==> config.mk <==
export PLATFORM = asap7
export DESIGN_NAME = ascon_sbox_loader
export DESIGN_NICKNAME = d
export VERILOG_FILES = /design/src/rtl/ascon_sbox_loader.sv
export SDC_FILE = /design/constraint.sdc
export NUM_CORES = 1
export LEC_CHECK = 0
export ABC_AREA = 1
export BUFFER_PORTS_ARGS = -buffer_cell BUFx2_ASAP7_75t_R
export CORE_MARGIN = 2
export CORE_UTILIZATION = 45
export CORNER = TC
export DETAILED_ROUTE_END_ITERATION = 16
export GPL_ROUTABILITY_DRIVEN = 0
export GPL_TIMING_DRIVEN = 0
export PLACE_DENSITY_LB_ADDON = 0.1
export SLEW_MARGIN = 40
export SYNTH_ARGS = -nofsm -noshare
export SYNTH_HDL_FRONTEND = slang
export SYNTH_SLANG_ARGS = --single-unit
export TNS_END_PERCENT = 50
==> constraint.sdc <==
# times in ps, capacitances in fF
create_clock -name clk_i -period 450 [get_ports clk_i]
set_clock_uncertainty 20 [all_clocks]
set_input_delay 90 -clock clk_i [delete_from_list [all_inputs] [get_ports clk_i]]
set_output_delay 90 -clock clk_i [all_outputs]
set_load 3 [all_outputs]
==> src/rtl/ascon_sbox_loader.sv <==
// ascon_sbox_loader
//   Register-bus initiator that programs the ASCON SBox register file
//   (8 row registers, 4 x 5-bit entries per row) after reset or on request.
//   Entry k of row r sits in bits [8k+4:8k] of the row word; other bits are 0.
//
// Ports
//   clk_i        clock
//   rst_n_i      asynchronous active-low reset
//   start_i      one-cycle pulse requesting a full table load (accepted in IDLE only)
//   table_sel_i  0 = built-in ASCON SBox, 1 = table_i (sampled on the start cycle)
//   table_i      user table, entry i = S(i) (sampled on the start cycle)
//   reg_req_o    register bus request (addr, write, wdata, wstrb, valid)
//   reg_rsp_i    register bus response (rdata, error, ready)
//   busy_o       load in progress
//   done_o       one-cycle pulse when a load finishes (with or without error)
//   error_o      sticky error flag for the last load
//   err_row_o    row index of the first failing transaction
//
// Optional feature
//   Define ASCON_SBOX_LOADER_VERIFY_EN to read all rows back after the writes
//   and compare them (masked to the entry bits) against the loaded table.

package ascon_sbox_loader_pkg;

    typedef struct packed {
        logic [31:0] addr;
        logic        write;
        logic [31:0] wdata;
        logic [3:0]  wstrb;
        logic        valid;
    } reg_req_t;

    typedef struct packed {
        logic [31:0] rdata;
        logic        error;
        logic        ready;
    } reg_rsp_t;

endpackage

module ascon_sbox_loader
    import ascon_sbox_loader_pkg::*;
#(
    parameter logic [31:0] BASE_ADDR      = 32'h0000_0000,
    parameter int          NUM_ROWS       = 8,
    parameter int          TIMEOUT_CYCLES = 255,
    parameter logic        AUTO_START     = 1'b1
) (
    input  logic             clk_i,
    input  logic             rst_n_i,
    input  logic             start_i,
    input  logic             table_sel_i,
    input  logic [31:0][4:0] table_i,
    output reg_req_t         reg_req_o,
    input  reg_rsp_t         reg_rsp_i,
    output logic             busy_o,
    output logic             done_o,
    output logic             error_o,
    output logic [2:0]       err_row_o
);

    typedef enum logic [1:0] {
        ST_IDLE  = 2'd0,
        ST_WRITE = 2'd1,
        ST_CHECK = 2'd2,
        ST_FIN   = 2'd3
    } state_t;

    localparam logic [2:0]  LAST_ROW = 3'(NUM_ROWS - 1);
    // Counter value at which the current transaction has waited TIMEOUT_CYCLES cycles.
    localparam logic [15:0] TMO_LAST = 16'(TIMEOUT_CYCLES - 1);
`ifdef ASCON_SBOX_LOADER_VERIFY_EN
    localparam logic [31:0] ENTRY_MASK = 32'h1F1F_1F1F;
`endif

    // Standard ASCON 5-bit SBox.
    function automatic logic [4:0] sbox_entry(input logic [4:0] idx);
        case (idx)
            5'd0:  return 5'h04;
            5'd1:  return 5'h0B;
            5'd2:  return 5'h1F;
            5'd3:  return 5'h14;
            5'd4:  return 5'h1A;
            5'd5:  return 5'h15;
            5'd6:  return 5'h09;
            5'd7:  return 5'h02;
            5'd8:  return 5'h1B;
            5'd9:  return 5'h05;
            5'd10: return 5'h08;
            5'd11: return 5'h12;
            5'd12: return 5'h1D;
            5'd13: return 5'h03;
            5'd14: return 5'h06;
            5'd15: return 5'h1C;
            5'd16: return 5'h1E;
            5'd17: return 5'h13;
            5'd18: return 5'h07;
            5'd19: return 5'h0E;
            5'd20: return 5'h00;
            5'd21: return 5'h0D;
            5'd22: return 5'h11;
            5'd23: return 5'h18;
            5'd24: return 5'h10;
            5'd25: return 5'h0C;
            5'd26: return 5'h01;
            5'd27: return 5'h19;
            5'd28: return 5'h16;
            5'd29: return 5'h0A;
            5'd30: return 5'h0F;
            5'd31: return 5'h17;
            default: return 5'h00;
        endcase
    endfunction

    // Row word: four entries, one per byte lane, upper 3 bits of each lane zero.
    function automatic logic [31:0] pack_row(input logic [31:0][4:0] tbl, input logic [2:0] row);
        return {3'b000, tbl[{row, 2'd3}], 3'b000, tbl[{row, 2'd2}],
                3'b000, tbl[{row, 2'd1}], 3'b000, tbl[{row, 2'd0}]};
    endfunction

    function automatic logic [31:0] row_addr(input logic [2:0] row);
        return BASE_ADDR + {27'd0, row, 2'b00};
    endfunction

    function automatic reg_req_t write_req(input logic [2:0] row, input logic [31:0] word);
        reg_req_t req;
        req.addr  = row_addr(row);
        req.write = 1'b1;
        req.wdata = word;
        req.wstrb = 4'hF;
        req.valid = 1'b1;
        return req;
    endfunction

`ifdef ASCON_SBOX_LOADER_VERIFY_EN
    function automatic reg_req_t read_req(input logic [2:0] row);
        reg_req_t req;
        req.addr  = row_addr(row);
        req.write = 1'b0;
        req.wdata = 32'h0000_0000;
        req.wstrb = 4'h0;
        req.valid = 1'b1;
        return req;
    endfunction
`endif

    state_t           state_r;
    reg_req_t         req_r;
    logic [2:0]       row_r;
    logic [31:0][4:0] tbl_r;
    logic [15:0]      tmo_cnt_r;
    logic             busy_r;
    logic             done_r;
    logic             error_r;
    logic [2:0]       err_row_r;
    logic             auto_pend_r;

    logic [31:0][4:0] builtin_tbl_s;
    logic [31:0][4:0] sel_tbl_s;
    logic             hs_s;
    logic [2:0]       next_row_s;

    // Built-in table expanded into the same layout as table_i.
    always_comb begin
        builtin_tbl_s = '0;
        for (int i = 0; i < 32; i++) begin
            builtin_tbl_s[i] = sbox_entry(5'(i));
        end
    end

    // Table source chosen on the start cycle.
    always_comb begin
        if (table_sel_i) begin
            sel_tbl_s = table_i;
        end else begin
            sel_tbl_s = builtin_tbl_s;
        end
    end

    assign hs_s       = req_r.valid & reg_rsp_i.ready;
    assign next_row_s = row_r + 3'd1;

`ifndef ASCON_SBOX_LOADER_VERIFY_EN
    // Read data is only consumed by the read-back check.
    logic rdata_unused_s;
    assign rdata_unused_s = ^reg_rsp_i.rdata;
`endif

    // Load sequencer: snapshot, row writes (optional read-back), completion pulse.
    always_ff @(posedge clk_i or negedge rst_n_i) begin
        if (!rst_n_i) begin
            state_r     <= ST_IDLE;
            req_r       <= '0;
            row_r       <= 3'd0;
            tbl_r       <= '0;
            tmo_cnt_r   <= 16'd0;
            busy_r      <= 1'b0;
            done_r      <= 1'b0;
            error_r     <= 1'b0;
            err_row_r   <= 3'd0;
            auto_pend_r <= AUTO_START;
        end else begin
            case (state_r)
                ST_IDLE: begin
                    done_r <= 1'b0;
                    if (start_i || auto_pend_r) begin
                        auto_pend_r <= 1'b0;
                        tbl_r       <= sel_tbl_s;
                        row_r       <= 3'd0;
                        error_r     <= 1'b0;
                        err_row_r   <= 3'd0;
                        busy_r      <= 1'b1;
                        tmo_cnt_r   <= 16'd0;
                        // First word comes from the live selection: the snapshot lands this same edge.
                        req_r       <= write_req(3'd0, pack_row(sel_tbl_s, 3'd0));
                        state_r     <= ST_WRITE;
                    end
                end

                ST_WRITE: begin
                    if (hs_s) begin
                        if (reg_rsp_i.error && !error_r) begin
                            error_r   <= 1'b1;
                            err_row_r <= row_r;
                        end
                        tmo_cnt_r <= 16'd0;
                        if (row_r == LAST_ROW) begin
`ifdef ASCON_SBOX_LOADER_VERIFY_EN
                            row_r   <= 3'd0;
                            req_r   <= read_req(3'd0);
                            state_r <= ST_CHECK;
`else
                            req_r   <= '0;
                            busy_r  <= 1'b0;
                            done_r  <= 1'b1;
                            state_r <= ST_FIN;
`endif
                        end else begin
                            row_r <= next_row_s;
                            req_r <= write_req(next_row_s, pack_row(tbl_r, next_row_s));
                        end
                    end else if (tmo_cnt_r == TMO_LAST) begin
                        // Timeout abandons the remaining rows.
                        if (!error_r) begin
                            error_r   <= 1'b1;
                            err_row_r <= row_r;
                        end
                        req_r   <= '0;
                        busy_r  <= 1'b0;
                        done_r  <= 1'b1;
                        state_r <= ST_FIN;
                    end else begin
                        tmo_cnt_r <= tmo_cnt_r + 16'd1;
                    end
                end

`ifdef ASCON_SBOX_LOADER_VERIFY_EN
                ST_CHECK: begin
                    if (hs_s) begin
                        if ((reg_rsp_i.error ||
                             ((reg_rsp_i.rdata & ENTRY_MASK) != pack_row(tbl_r, row_r))) && !error_r) begin
                            error_r   <= 1'b1;
                            err_row_r <= row_r;
                        end
                        tmo_cnt_r <= 16'd0;
                        if (row_r == LAST_ROW) begin
                            req_r   <= '0;
                            busy_r  <= 1'b0;
                            done_r  <= 1'b1;
                            state_r <= ST_FIN;
                        end else begin
                            row_r <= next_row_s;
                            req_r <= read_req(next_row_s);
                        end
                    end else if (tmo_cnt_r == TMO_LAST) begin
                        if (!error_r) begin
                            error_r   <= 1'b1;
                            err_row_r <= row_r;
                        end
                        req_r   <= '0;
                        busy_r  <= 1'b0;
                        done_r  <= 1'b1;
                        state_r <= ST_FIN;
                    end else begin
                        tmo_cnt_r <= tmo_cnt_r + 16'd1;
                    end
                end
`endif

                ST_FIN: begin
                    // start_i is not looked at here, so a start during done_o is dropped.
                    done_r  <= 1'b0;
                    state_r <= ST_IDLE;
                end

                default: begin
                    req_r   <= '0;
                    busy_r  <= 1'b0;
                    done_r  <= 1'b0;
                    state_r <= ST_IDLE;
                end
            endcase
        end
    end

    assign reg_req_o = req_r;
    assign busy_o    = busy_r;
    assign done_o    = done_r;
    assign error_o   = error_r;
    assign err_row_o = err_row_r;

endmodule

==> results.py, run 1 <==
metrics = {
    "worst_hold_path": {
        "hold_end": "tbl_r[132]",
        "min_path_cells": 3,
        "hold_class": "primary input to flip-flop",
        "hp-start": "table_i[132]",
    },
    "synth": {
        "synthTopCellsByCount": "INVx1 (202), DFFASRHQNx1 (197), AO21x1 (152), BUFx2 (124), NAND2x1 (96)",
        "synth.distinct_cells": 30,
        "seq_area_frac_synth_pct": 44.5,
        "synth_top_area_cell": "DFFASRHQNx1",
        "synth_area_um2": 168,
        "syn_inst": 1268,
        "ys_warn_count": 1,
        "synthFlopType": "DFFASRHQNx1",
        "avgSynthCellArea_um2": 0.132,
        "synth_top_area_share_pct": 44.5,
        "synth.most_common_cell": "INVx1",
        "synth_area_leaders": "DFFASRHQNx1 (44%), AO21x1 (7.9%), OA21x2 (5.5%), BUFx2 (5.4%), INVx1 (5.3%)",
        "async_flop_share_pct": 100,
        "ys_seq_elements": 197,
    },
    "finish": {
        "diodes": 0,
        "area_growth_syn_to_layout_pct": 21.1,
        "drive_gt1_share_pct": 28.7,
        "final_cells": 1877,
        "design_area_um2": 203,
        "nets": 1926,
        "fin_util_pct": 56.0,
    },
    "clock_network": {
        "clock-root-buffer": "BUFx4",
        "cts_max_level": 4,
        "clockBufferDepth": 2,
        "cts_setup_buffers": 0,
        "numCtsBuffers": 17,
        "cts.sinks": 197,
        "path_clk_slew_ps": 20,
        "clk_latency_ps": 90,
        "cts_tree": "done",
    },
    "place": {
        "dpl_cell_area_um2": 198,
        "dp_cells": 1846,
        "port_buffers": 199,
        "dp_hpwl_um": 3820,
    },
    "sta": {
        "rsz0062_at_grt": "no",
        "clock.fmax_ghz": 2.45,
        "tightest_slew_ps": 140,
        "hold_slack_ps": 11.8,
        "hold_viol_final": 0,
        "max-slew-margin-rel_pct": 56.3,
        "setup_viol": 0,
        "slew_viol_final": 0,
        "period_needed_ps": 408,
        "min_period_over_period_pct": 90.6,
    },
    "routing": {
        "wl_m2_um": 1730,
        "firstDrtPassIters": 4,
        "drc_errors": 0,
        "antenna_left": 0,
        "routedWlPerCell_um": 2.53,
        "dr_wl_m3_um": 2130,
        "vias": 12700,
        "routed_wl_um": 4750,
        "drtIter0Drc": 245,
        "viasPerCell": 6.78,
        "routed-wl-m4_um": 649,
    },
    "die": {
        "die_h_um": 23.3,
        "initial_utilization_pct": 46.2,
        "die_area_um2": 544,
        "die_w_um": 23.3,
        "coreArea_um2": 363,
        "io_pins": 274,
        "rows": 70,
    },
    "power": {
        "sw_frac_of_total_pct": 43.2,
        "leakage_nw": 145,
        "p_int_w": 0.00147,
        "clockPowerShare_pct": 15.2,
        "p_sw_w": 0.00111,
        "power.density_nw_per_um2": 12700,
        "pwr-share-comb_pct": 51.1,
        "seqPwrFrac_pct": 33.7,
        "vdd_ir_drop_max_mv": 4.32,
    },
    "global_route": {
        "grt_pass1_vias": 11400,
        "grt_usage_pct": 10.5,
        "grt_max_degree": 57,
        "gr-total-overflow": 0,
        "grt_pass1_wl_um": 6910,
    },
    "flow_run": {
        "cap_violations": 0,
    },
    "setup_path": {
        "critPathLaunchType": "flip-flop",
        "path_class": "flip-flop to flip-flop",
        "crit-reg2reg-launch": "state_r[0]",
        "end_kind": "flip-flop",
        "cp.required_ps": 498,
        "cp_max_fo": 10,
        "crit_arrival_ps": 455,
        "r2r_setup_slack_ps": 42,
        "reg2reg_depth": 6,
        "rr_endpoint": "tbl_r[115]",
    },
    "status": {
        "status": "finished, final reports clean",
    },
}
-- worst max-delay path: stages (launching register included) --
cell and delay, ps:
DFFASRHQNx1 86, NAND2x1 53, NOR2x2 45, INVx1 52
BUFx2 50, BUFx2 44, AO21x1 26
-- how the worst max path moves through the flow --
stage	startpoint	slack [ps]	to
3_5_place_dp	reg_rsp_i[0]	57	reg_req_o[25]
5_1_grt	state_r[0]	35	tbl_r[115]
2_1_floorplan	state_r[0]	114	reg_req_o[32]
6_report	state_r[0]	42	tbl_r[115]
3_3_place_gp	rst_n_i	-165	auto_pend_r
4_1_cts	state_r[0]	53	tbl_r[111]
-- state kept, by name, indices dropped and copies added (netlist names), 2 cells and up --
register,flops
err_row_o,3
reg_req_o,24
row_r,3
state_r,2
tbl_r,145
tmo_cnt_r,16
-- cell type report --
cell class                      instances  area, um2
Fill cell                            2134        160
Sequential cell                       197       74.7
Multi-Input combinational cell        730       74.1
Timing Repair Buffer                  205       16.1
Tie cell                              238       10.4
Buffer                                131       9.80
Inverter                              208       9.24
Clock buffer                           22       4.33
Tap cell                              140       4.08
Clock inverter                          6      0.525
-- metrics by stage --
stage          total power (W)  worst slack [ps]  TNS, ps
6_report               0.00258              42.3        0
5_1_grt                0.00268              34.7        0
4_1_cts                0.00259              52.6        0
3_5_place_dp           0.00220              57.1        0
3_3_place_gp           0.00219              -165    -3474
2_1_floorplan          0.00194               114        0
-- repair_timing --
action	in CTS	in global routing
hold buffers	3	0
endpoints found under the hold margin	41	0
resized for setup	0	0
-- metal layers --
| layer | track usage (%) | up-vias | part of all wire, % |
|---|---|---|---|
| M7 | 0 | - | 0 |
| M6 | 0 | 0 | 0 |
| M5 | 3.20 | 0 | 5.0 |
| M4 | 4.57 | 164 | 14 |
| M3 | 19.6 | 959 | 45 |
| M2 | 24.2 | 6909 | 36 |
| M1 | - | 4701 | - |
-- power groups by stage --
| stage | Sequential [W] | Clock (W) | Combinational (W) |
|---|---|---|---|
| after floorplan | 0.000863 | 0 | 0.00108 |
| after global placement | 0.000883 | 0 | 0.00130 |
| after detailed placement | 0.000882 | 0 | 0.00132 |
| after CTS | 0.000871 | 0.000395 | 0.00132 |
| after global routing | 0.000881 | 0.000410 | 0.00139 |
| final | 0.000870 | 0.000391 | 0.00132 |
-- cell usage in the layout (no fill, tap or decap), types with 64 or more instances in the layout --
cell         count
NAND2x1         96
OA21x2          90
NOR2x1          91
BUFx2          325
OAI21x1         64
AO21x1         152
INVx1          202
DFFASRHQNx1    197
TIEHIx1        197
AND3x1          82
-- logic make-up after synthesis --
logic type / Yosys count / share of synthesized area, %
AO/OA/AOI/OAI: 392 / 24.9
XOR/XNOR: 5 / 0.478
AND/OR/NAND/NOR: 333 / 18.8
flip-flops: 197 / 44.5
other: 2 / 0.0521
buffers and inverters: 339 / 11.3
(Power assumes the default switching activity.)
==> run 2, diff against run 1 <==
- GPL_TIMING_DRIVEN: 0 -> default
==> run 2 against run 1 <==
Compared with the run above:
- first-iteration DRC count rose by 8.6%
- design area shrank 3.3%
- combinational power is 5% lower
- sequential cell count unchanged
- sequential power is essentially flat
- routed wire length down 9.7%
- fmax up 9.8%
- sequential share of layout area up 1.2 points
- register-to-register slack gained 36 ps
- non-clock buffer count down 102
- largest cell class unchanged
- critical path depth rose by 1
==> results.py, run 2 (synthesized netlist as in run 1, its figures left out) <==
metrics = {
    "sta": {
        "period_needed_ps": 371,
        "min_period_over_period_pct": 82.5,
        "hold_slack_ps": 12.4,
        "rsz0062_at_grt": "no",
        "finalWorstSetupSlack_ps": 78.7,
        "hold_viol_final": 0,
        "clock.fmax_ghz": 2.69,
        "setup_viol": 0,
        "max-slew-margin-rel_pct": 54.4,
        "slew_viol_final": 0,
        "setup_tns_ps": 0,
        "tightest_slew_ps": 146,
    },
    "die": {
        "die_w_um": 23.3,
        "rows": 70,
        "io_pins": 274,
        "die_h_um": 23.3,
        "coreArea_um2": 363,
        "die_area_um2": 544,
        "initial_utilization_pct": 46.2,
    },
    "finish": {
        "final_common_cell": "BUFx2",
        "nets": 1824,
        "largest_register": "tbl_r",
        "area_growth_syn_to_layout_pct": 17.1,
        "diodes": 0,
        "fin_util_pct": 54.1,
        "largest_reg_flops": 145,
        "drive_gt1_share_pct": 24.6,
        "design_area_um2": 197,
        "final_cell_mix": "BUFx2 (201), INVx1 (199), DFFASRHQNx1 (197), TIEHIx1 (197), AO21x1 (152)",
    },
    "clock_network": {
        "clk_latency_ps": 89,
        "post_cts_resize_count": 0,
        "cts_setup_buffers": 0,
        "clock-root-buffer": "BUFx4",
        "cts.sinks": 197,
        "clockBufferDepth": 2,
        "cts_tree": "done",
        "hold_buffers": 1,
        "numCtsBuffers": 17,
        "path_clk_slew_ps": 21,
        "cts_max_level": 4,
    },
    "setup_path": {
        "crit_arrival_ps": 430,
        "rr_endpoint": "tbl_r[148]",
        "reg2reg_depth": 7,
        "crit_family": "buffers and inverters",
        "cp.required_ps": 509,
        "path_class": "flip-flop to flip-flop",
        "crit-reg2reg-launch": "state_r[0]",
        "end_kind": "flip-flop",
        "critPathBufInv": 3,
        "cp_max_fo": 37,
        "critPathLaunchType": "flip-flop",
        "path_cells": "NAND2x1 -> NOR2x2 -> BUFx3 -> BUFx12f -> BUFx16f -> OA21x2 -> AO21x1",
        "max_stage_delay_ps": 86,
        "r2r_setup_slack_ps": 79,
        "slowest_stage": "DFFASRHQNx1",
    },
    "routing": {
        "drtIter0Drc": 266,
        "routed-wl-m4_um": 487,
        "drc_errors": 0,
        "routed_wl_um": 4290,
        "dr_wl_m3_um": 1890,
        "vias": 12100,
        "firstDrtPassIters": 4,
        "routedWlPerCell_um": 2.41,
        "wl_m2_um": 1690,
        "antenna_left": 0,
        "viasPerCell": 6.79,
    },
    "global_route": {
        "grt_usage_pct": 9.43,
        "gr-total-overflow": 0,
        "grt_pass1_wl_um": 6350,
        "grt_max_degree": 82,
        "grt_pass1_vias": 10800,
    },
    "worst_hold_path": {
        "hold_end": "tbl_r[158]",
        "min_path_cells": 3,
        "hold_class": "primary input to flip-flop",
        "hp-start": "table_i[158]",
    },
    "place": {
        "port_buffers": 200,
        "dpl_cell_area_um2": 190,
        "dp_hpwl_um": 3240,
        "dp_slack_ps": 75.8,
    },
    "power": {
        "leakage_nw": 136,
        "vdd_ir_drop_max_mv": 4.43,
        "power.density_nw_per_um2": 12800,
    },
    "status": {
        "status": "finished, final reports clean",
    },
    "flow_run": {
        "cap_violations": 0,
    },
}
[run 2: report_power, final]
group          internal [W]  switching [W]
logic              0.000482       0.000783
clock network      0.000200       0.000194
registers          0.000757       0.000110
total               0.00144        0.00109
[run 2: layer usage]
metal | part of all wire, % | GRT usage, % | vias to the layer above
M2 | 39 | 22.3 | 6666
M6 | 0 | 0 | 0
M7 | 0 | 0 | -
M3 | 44 | 17.0 | 754
M5 | 5.3 | 3.31 | 2
M1 | - | - | 4500
M4 | 11 | 3.97 | 159
[run 2: cell type report]
cell class                 count  area (um2)
tie                          238        10.4
fill                        2043         167
inverter                     208        9.32
sequential                   197        74.7
clock inverter                10        1.04
multi-input combinational    730        74.1
timing repair buffer         234        18.9
tap                          140        4.08
clock buffer                  21        4.16
[run 2: worst max-delay path by stage]
stage / startpoint / end / slack [ps] / cells after the start
floorplan: state_r[0] / reg_req_o[32] / 114 / 7
global route: row_r[0] / reg_req_o[32] / 70 / 7
CTS: state_r[0] / tbl_r[93] / 78 / 5
detailed placement: start_i / tbl_r[100] / 76 / 6
finish: state_r[0] / tbl_r[148] / 79 / 7
global placement: start_i / tbl_r[106] / 76 / 6
[run 2: worst register-to-register path, stage delays in order (launching register included)]
cell,delay [ps]
DFFASRHQNx1,86
NAND2x1,53
NOR2x2,37
BUFx3,40
BUFx12f,31
BUFx16f,42
OA21x2,33
AO21x1,24
[run 2: per-stage QoR]
stage               std cells  total power [W]
floorplan                1504          0.00194
global placement         1742          0.00213
detailed placement       1742          0.00214
CTS                      1774          0.00253
global route             1778          0.00262
finish                   1778          0.00253
